### src/rtl/regs_port_arbiter.sv
// Shares the register file's two read ports and one write port between the decode stage and the debug unit.
// Optional REGS_ZERO_REG_EN: r0 reads as zero and writes to r0 are acknowledged but dropped.
module regs_port_arbiter #(
  parameter int AW        = 5,
  parameter int DW        = 32,
  parameter int WR_STARVE = 8
) (
  input  logic            clk,
  input  logic            rst,
  input  logic [1:0]      rd_req_valid,
  output logic [1:0]      rd_req_ready,
  input  logic [2*AW-1:0] rd_req_addr1,
  input  logic [2*AW-1:0] rd_req_addr2,
  output logic            rsp_valid,
  output logic            rsp_id,
  input  logic            rsp_ready,
  output logic [DW-1:0]   rsp_data1,
  output logic [DW-1:0]   rsp_data2,
  input  logic            wb_valid,
  output logic            wb_ready,
  input  logic [AW-1:0]   wb_addr,
  input  logic [DW-1:0]   wb_data,
  input  logic            dbg_wr_valid,
  output logic            dbg_wr_ready,
  input  logic [AW-1:0]   dbg_wr_addr,
  input  logic [DW-1:0]   dbg_wr_data,
  output logic [AW-1:0]   read_reg1,
  output logic [AW-1:0]   read_reg2,
  output logic            read_en1,
  output logic            read_en2,
  input  logic [DW-1:0]   read_data1_o,
  input  logic [DW-1:0]   read_data2_o,
  output logic [AW-1:0]   write_reg,
  output logic [DW-1:0]   write_data,
  output logic            write_en
);
  typedef enum logic {IDLE, RESP} state_t;

  state_t        state;
  logic          last_grant;
  logic [7:0]    starve_cnt;
  logic          zero1, zero2;
  logic          issue, gnt;
  logic [AW-1:0] addr1_g, addr2_g;
  logic          dbg_pri, dbg_win, wb_win;

  // A new read may only issue when the response slot is empty or being consumed this cycle.
  assign issue   = !rst && (state == IDLE || rsp_ready) && (|rd_req_valid);
  assign gnt     = (&rd_req_valid) ? ~last_grant : rd_req_valid[1];
  assign addr1_g = gnt ? rd_req_addr1[2*AW-1:AW] : rd_req_addr1[AW-1:0];
  assign addr2_g = gnt ? rd_req_addr2[2*AW-1:AW] : rd_req_addr2[AW-1:0];

  assign rd_req_ready = issue ? (gnt ? 2'b10 : 2'b01) : 2'b00;
  assign read_reg1    = issue ? addr1_g : '0;
  assign read_reg2    = issue ? addr2_g : '0;
  assign read_en1     = issue;
  assign read_en2     = issue;

  // With read_en low during a stall the register file holds its outputs, so the response stays stable.
  assign rsp_valid = (state == RESP);
  assign rsp_data1 = (rsp_valid && !zero1) ? read_data1_o : '0;
  assign rsp_data2 = (rsp_valid && !zero2) ? read_data2_o : '0;

  always_ff @(posedge clk) begin
    if (rst) begin
      state      <= IDLE;
      last_grant <= 1'b1;
      rsp_id     <= 1'b0;
    end else if (issue) begin
      state      <= RESP;
      last_grant <= gnt;
      rsp_id     <= gnt;
    end else if (state == RESP && rsp_ready) begin
      state      <= IDLE;
    end
  end

`ifdef REGS_ZERO_REG_EN
  always_ff @(posedge clk) begin
    if (rst) begin
      zero1 <= 1'b0;
      zero2 <= 1'b0;
    end else if (issue) begin
      zero1 <= (addr1_g == '0);
      zero2 <= (addr2_g == '0);
    end
  end
`else
  assign zero1 = 1'b0;
  assign zero2 = 1'b0;
`endif

  // Writeback normally wins; a debug write denied WR_STARVE cycles in a row takes priority once.
  assign dbg_pri = (starve_cnt == 8'(WR_STARVE));
  assign dbg_win = !rst && dbg_wr_valid && (dbg_pri || !wb_valid);
  assign wb_win  = !rst && wb_valid && !dbg_win;

  assign wb_ready     = wb_win;
  assign dbg_wr_ready = dbg_win;
  assign write_reg    = dbg_win ? dbg_wr_addr : (wb_win ? wb_addr : '0);
  assign write_data   = dbg_win ? dbg_wr_data : (wb_win ? wb_data : '0);

`ifdef REGS_ZERO_REG_EN
  assign write_en = (wb_win || dbg_win) && (write_reg != '0);
`else
  assign write_en = wb_win || dbg_win;
`endif

  always_ff @(posedge clk) begin
    if (rst)
      starve_cnt <= '0;
    else if (!dbg_wr_valid || dbg_win)
      starve_cnt <= '0;
    else if (!dbg_pri)
      starve_cnt <= starve_cnt + 8'd1;
  end
endmodule

### config.mk
export PLATFORM = ihp-sg13g2
export DESIGN_NAME = regs_port_arbiter
export DESIGN_NICKNAME = d
export VERILOG_FILES = /design/src/rtl/regs_port_arbiter.sv
export SDC_FILE = /design/constraint.sdc
export NUM_CORES = 1
export LEC_CHECK = 0
export BUFFER_PORTS_ARGS = -buffer_cell sg13g2_buf_2
export CORE_ASPECT_RATIO = 1.4
export CORE_MARGIN = 20
export CORE_UTILIZATION = 36
export DETAILED_ROUTE_END_ITERATION = 16
export PLACE_DENSITY = 0.88
export SYNTH_ARGS = -nofsm -noshare
export SYNTH_HDL_FRONTEND = slang
export SYNTH_SLANG_ARGS = --single-unit
### constraint.sdc
create_clock -name clk -period 1.6 [get_ports clk]
set_input_delay 0.08 -clock clk [delete_from_list [all_inputs] [get_ports clk]]
set_output_delay 0.08 -clock clk [all_outputs]
set_load 0.005 [all_outputs]
==> results of run 1 <==
[synthesized netlist by cell type (all sizes together)]
master | number | area (um2)
and2 | 65 | 590
nand2 | 64 | 464
nor2 | 42 | 305
a21o | 37 | 470
buf | 23 | 261
a21oi | 14 | 132
dfrbpq | 11 | 539
nor3 | 8 | 72.6
xor2 | 5 | 72.6
nand2b | 3 | 27.2
nand3 | 3 | 27.2
nor2b | 3 | 27.2
and4 | 2 | 29.0
inv | 2 | 10.9
xnor2 | 2 | 29.0
nand3b | 1 | 12.7
nand4 | 1 | 10.9
nor4 | 1 | 21.8
or2 | 1 | 9.07
tiehi | 1 | 7.26
[metal layers]
metal | global-route usage, % | part of all wire [%]
Metal5 | 0 | 0
Metal2 | 30.4 | 48
Metal4 | 0 | 4.1
Metal3 | 19.4 | 48
[cells in the final DEF (no fill, tap or decap), drive strengths merged, types with 2 or more instances in the layout]
cell type | synthesis | final
nor2b | 3 | 3
and4 | 2 | 2
inv | 2 | 3
a21o | 37 | 37
buf | 23 | 319
a21oi | 14 | 14
tiehi | 1 | 11
nand2b | 3 | 3
nand3 | 3 | 3
dfrbpq | 11 | 11
and2 | 65 | 65
xnor2 | 2 | 2
nand2 | 64 | 64
nor3 | 8 | 8
nor2 | 42 | 42
xor2 | 5 | 5
[per-stage QoR]
stage	hold WS (ns)	power, mW
after floorplan	0.133	0.537
after global placement	0.252	0.819
after detailed placement	0.256	0.828
after CTS	0.0667	0.964
after global routing	0.0792	1.01
final	0.0675	0.963
[path summary, 6_finish.rpt]
| path | endpoint | start | slack [ns] | depth (start not counted) |
|---|---|---|---|---|
| worst max-delay path | write_data[5] | starve_cnt[4] | 0.19 | 6 |
| worst min-delay path | rsp_valid | rst | 0.07 | 2 |
| worst max register to register | rsp_id | rsp_valid | 0.52 | 5 |
| worst min register to register | rsp_id | rsp_id | 0.30 | 2 |
[power by group through the flow]
stage | Clock [mW] | Combinational [mW] | Sequential (mW)
2_1_floorplan | 0 | 0.155 | 0.382
3_3_place_gp | 0 | 0.436 | 0.383
3_5_place_dp | 0 | 0.445 | 0.383
4_1_cts | 0.139 | 0.447 | 0.378
5_1_grt | 0.150 | 0.483 | 0.378
6_report | 0.136 | 0.448 | 0.378
[sequential cells by signal (all words and copies together), names as in the netlist]
name and count:
rsp_id 1, last_grant 1, rsp_valid 1, starve_cnt 8
[kinds of logic (layout without fill, tap and decap cells)]
| kind of cell | after synthesis | in the layout | synth area share [%] |
|---|---|---|---|
| other | 1 | 11 | 0.233 |
| and+or+nand+nor | 194 | 194 | 51.2 |
| buffers and inverters | 25 | 322 | 8.73 |
| AOI/OAI and AO/OA | 51 | 51 | 19.3 |
| DFF | 11 | 11 | 17.3 |
| xor gates and xnor gates | 7 | 7 | 3.26 |
[layout make-up]
cell class / count / area [um2]
Timing Repair Buffer: 316 / 2810
Fill cell: 469 / 2490
Multi-Input combinational cell: 252 / 2300
Sequential cell: 11 / 539
Tie cell: 11 / 79.8
Clock buffer: 3 / 43.5
Inverter: 2 / 10.9
Clock inverter: 1 / 5.44
==> qor.txt, run 1 <==
outcome: complete, no violations
Comb pwr share: 46.6%
TritonCTS Sinks: 11
routed wl Metal3: 8.00 mm
CP Buf/Inv Count: 2
slowest stage delay, CP: 0.23 ns
Antenna Nets Post-Route: 0
Reg power frac: 39.3%
worst skew pair latency: 0.17 ns
crit-path cells: nor4_2 > nand3_1 > a21oi_2 > buf_1 > a21o_1 > buf_2
Worst-path clk slew: 0.05 ns
Final GP Congestion: 0.692
final setup fails: 0
post-CTS setup buffers: 0
Area Growth Syn to Fin: 85.7%
Inst Count DP: 592
internal power: 0.703 mW
Die X: 119 um
fin util: 69.9%
Die Y: 150 um
Synthesis Warnings: 1
total wire length: 16.8 mm
Post-Synthesis Cell Area: 3120 um2
pin count of the biggest net entering global routing: 9
pre-CTS setup slack: 0.401 ns
total power per unit cell area: 166 nW/um2
final hold vios: 0
critical path startpoint category: flip-flop
RSZ-0062 raised after global routing: false
I/O pin cnt: 285
MaxCap Viol Count: 0
Post-route DRC: 0
element type at the critical path end: output port
WL per Instance: 28.1 um
Via density: 4.91
Pins Over Slew Limit: 0
design area: 5790 um2
pins over their fanout limit: 0
worst hold path type: input port to flip-flop
final period utilization: 88.4%
nets: 762
CTS max path bufs: 2
setup ws final: 0.186 ns
share of cells above drive strength 1: 48.8%
TNS Setup: 0 ns
Worst path top cell family by delay: compound AO/OA/AOI/OAI gates
Iteration-0 DRC Markers: 182
Metal2 wire length: 8.08 mm
Die ar.: 17800 um2
Metal4 wire length: 692 um
vias in the first global route: 2702
Root Driver: buf_4
Syn Area/Cell: 10.8 um2
CTS Buf Count: 3
placed instance area: 5740 um2
global route overflow: 0
post-synthesis cell count: 289
I/O Buffers: 284
H-tree depth: 1
# hold bufs at CTS: 0
clock power share: 14.2%
Slew HR: 88.8%
DRT Pass-1 Iters: 4
WP data required: 1.52 ns
Seq/Total Area, Yosys: 17.3%
first-pass GRT wire length: 22.6 mm
DPL Wire Length: 15.6 mm
CP Class: flip-flop to output port
Sw Ratio: 27.0%
critical path arrival: 1.33 ns
clk_skew: 0.00224 ns
Well Taps: 0
fmax: 707 MHz
Tot GR Track Use: 12.1%
post-route minimum period: 1.41 ns
leakage: 195 nW
Core Box Area: 8280 um2
post-CTS sizing: 0
cell with the largest stage delay on the worst path: dfrbpq_1
Netlist cell types: 24
starting density of the core: 37.7%
Row Count: 28
antenna diode count: 0
via count: 2924
Worst Max-Slew Pin Slew: 0.281 ns
Worst VDD drop: 7.11 mV
CTS tree: done
crit path max fanout: 8
switching power: 0.260 mW
initial antenna violation count: 0
register bit total from synthesis: 11
Non-Filler Instances: 596
Power figures use the tool's default switching activity.
==> run 2: changes to the inputs <==
MAX_ROUTING_LAYER = Metal4   (was unset)
==> run 2 against run 1 <==
Net effect:
- sequential share of layout area is the same
- hold slack gained 0.0011 ns
- critical path type unchanged
- final cell count is the same
==> qor.txt, run 2 (synthesis gave the netlist of run 1 again) <==
initial antenna violation count: 0 (unchanged)
final setup fails: 0 (unchanged)
critical path arrival: 1.33 ns (about the same)
CTS tree: done (unchanged)
CP Buf/Inv Count: 3 (was 2)
Metal2 wire length: 8.16 mm (was 8.08 mm)
Well Taps: 0 (unchanged)
first-pass GRT wire length: 22.6 mm (about the same)
r2r startpoint: rsp_valid (unchanged)
Via density: 4.84 (was 4.91)
post-CTS setup buffers: 0 (unchanged)
fin util: 69.9% (unchanged)
Die ar.: 17800 um2 (unchanged)
DPL Wire Length: 15.6 mm (unchanged)
crit path from: starve_cnt[4] (unchanged)
total power per unit cell area: 166 nW/um2 (about the same)
CTS Buf Count: 3 (unchanged)
nets: 762 (unchanged)
final period utilization: 88.3% (was 88.4%)
share of cells above drive strength 1: 48.8% (unchanged)
Post-route DRC: 0 (unchanged)
cell with the largest stage delay on the worst path: and4_1 (was dfrbpq_1)
final hold vios: 0 (unchanged)
Worst path top cell family by delay: simple AND/OR/NAND/NOR gates (was compound AO/OA/AOI/OAI gates)
CP Class: flip-flop to output port (unchanged)
worst setup path endpoint: write_data[25] (was write_data[5])
PnR Total Power: 0.960 mW (was 0.963 mW)
Core Box Area: 8280 um2 (unchanged)
commonest cells after routing, fill and taps aside: 286 x buf_2, 65 x and2_1, 64 x nand2_1, 42 x nor2_1, 37 x a21o_1 (unchanged)
Antenna Nets Post-Route: 0 (unchanged)
max reg flops: 8 (unchanged)
slowest stage delay, CP: 0.25 ns (was 0.23 ns)
Final GP Congestion: 0.877 (was 0.692)
pin count of the biggest net entering global routing: 9 (unchanged)
leakage: 195 nW (unchanged)
reg-to-reg critical path endpoint: rsp_id (unchanged)
antenna diode count: 0 (unchanged)
Worst VDD drop: 7.10 mV (was 7.11 mV)
Metal4 wire length: 632 um (was 692 um)
commonest non-fill, non-tap cell in the layout: buf_2 (unchanged)
total wire length: 16.8 mm (about the same)
element type at the critical path end: output port (unchanged)
worst hold path type: input port to flip-flop (unchanged)
Worst-path clk slew: 0.04 ns (was 0.05 ns)
Iteration-0 DRC Markers: 183 (was 182)
via count: 2885 (was 2924)
worst skew pair latency: 0.17 ns (about the same)
Pins Over Slew Limit: 0 (unchanged)
fmax: 708 MHz (was 707 MHz)
RSZ-0062 raised after global routing: false (unchanged)
Root Driver: buf_4 (unchanged)
post-route minimum period: 1.41 ns (about the same)
CTS max path bufs: 2 (unchanged)
post-CTS sizing: 0 (unchanged)
TritonCTS Sinks: 11 (unchanged)
flop-to-flop setup slack: 0.53 ns (was 0.52 ns)
WL per Instance: 28.1 um (about the same)
Tot GR Track Use: 16.9% (was 12.1%)
critical path startpoint category: flip-flop (unchanged)
H-tree depth: 1 (unchanged)
Die X: 119 um (unchanged)
pins over their fanout limit: 0 (unchanged)
critical path's most frequent cell: buf_1
critical path depth: 7 (was 6)
Worst Max-Slew Pin Slew: 0.279 ns (was 0.281 ns)
I/O Buffers: 284 (unchanged)
starting density of the core: 37.7% (unchanged)
MaxCap Viol Count: 0 (unchanged)
global route overflow: 0 (unchanged)
Most flops, register: starve_cnt (unchanged)
outcome: complete, no violations (unchanged)
Area Growth Syn to Fin: 85.7% (unchanged)
Slew HR: 88.9% (was 88.8%)
crit path max fanout: 7 (was 8)
crit-path cells: nor4_2 > and4_1 > buf_1 > buf_1 > nor2_1 > a21o_1 > buf_2 (was nor4_2 > nand3_1 > a21oi_2 > buf_1 > a21o_1 > buf_2)
DRT Pass-1 Iters: 4 (unchanged)
clk_skew: 0.00308 ns (was 0.00224 ns)
I/O pin cnt: 285 (unchanged)
R2R depth: 5 (unchanged)
TNS Setup: 0 ns (unchanged)
Die Y: 150 um (unchanged)
WP data required: 1.52 ns (about the same)
vias in the first global route: 2730 (was 2702)
routed wl Metal3: 7.96 mm (was 8.00 mm)
Row Count: 28 (unchanged)
# hold bufs at CTS: 0 (unchanged)
hold path cells: 2 (unchanged)
[run 2: stage by stage]
step,setup WS (ns),hold slack (ns),instances,cell area [um2]
after floorplan,0.652,0.133,299,3190
after global placement,0.436,0.252,592,5740
after detailed placement,0.401,0.256,592,5740
after CTS,0.196,0.0667,596,5790
after global routing,0.103,0.0792,596,5790
final,0.188,0.0685,596,5790
[run 2: worst min-delay path by stage]
stage / start / to / slack (ns)
2_1_floorplan: rst / rsp_id / 0.13
3_3_place_gp: rst / rsp_id / 0.25
3_5_place_dp: rst / rsp_valid / 0.26
4_1_cts: rst / rsp_valid / 0.07
5_1_grt: rst / rsp_valid / 0.08
6_report: rst / rsp_valid / 0.07
[run 2: cell type report]
class | count | area [um2]
fillers | 469 | 2490
repair buffers | 316 | 2810
flip-flops and latches | 11 | 539
multi-input cells | 252 | 2300
clock inverters | 1 | 5.44
tie cells | 11 | 79.8
inverters | 2 | 10.9
clock buffers | 3 | 43.5
[run 2: power by group]
group | internal (mW) | switching (mW)
Sequential | 0.375 | 0.00277
Combinational | 0.257 | 0.190
Clock | 0.0709 | 0.0637
Total | 0.703 | 0.257
[run 2: routing by layer]
| layer | up-vias | track usage, % | share of wire, % |
|---|---|---|---|
| Metal1 | 1530 | - | - |
| Metal2 | 1265 | 30.4 | 49 |
| Metal3 | 90 | 19.5 | 47 |
| Metal4 | 0 | 0.0273 | 3.8 |
| Metal5 | - | - | 0 |
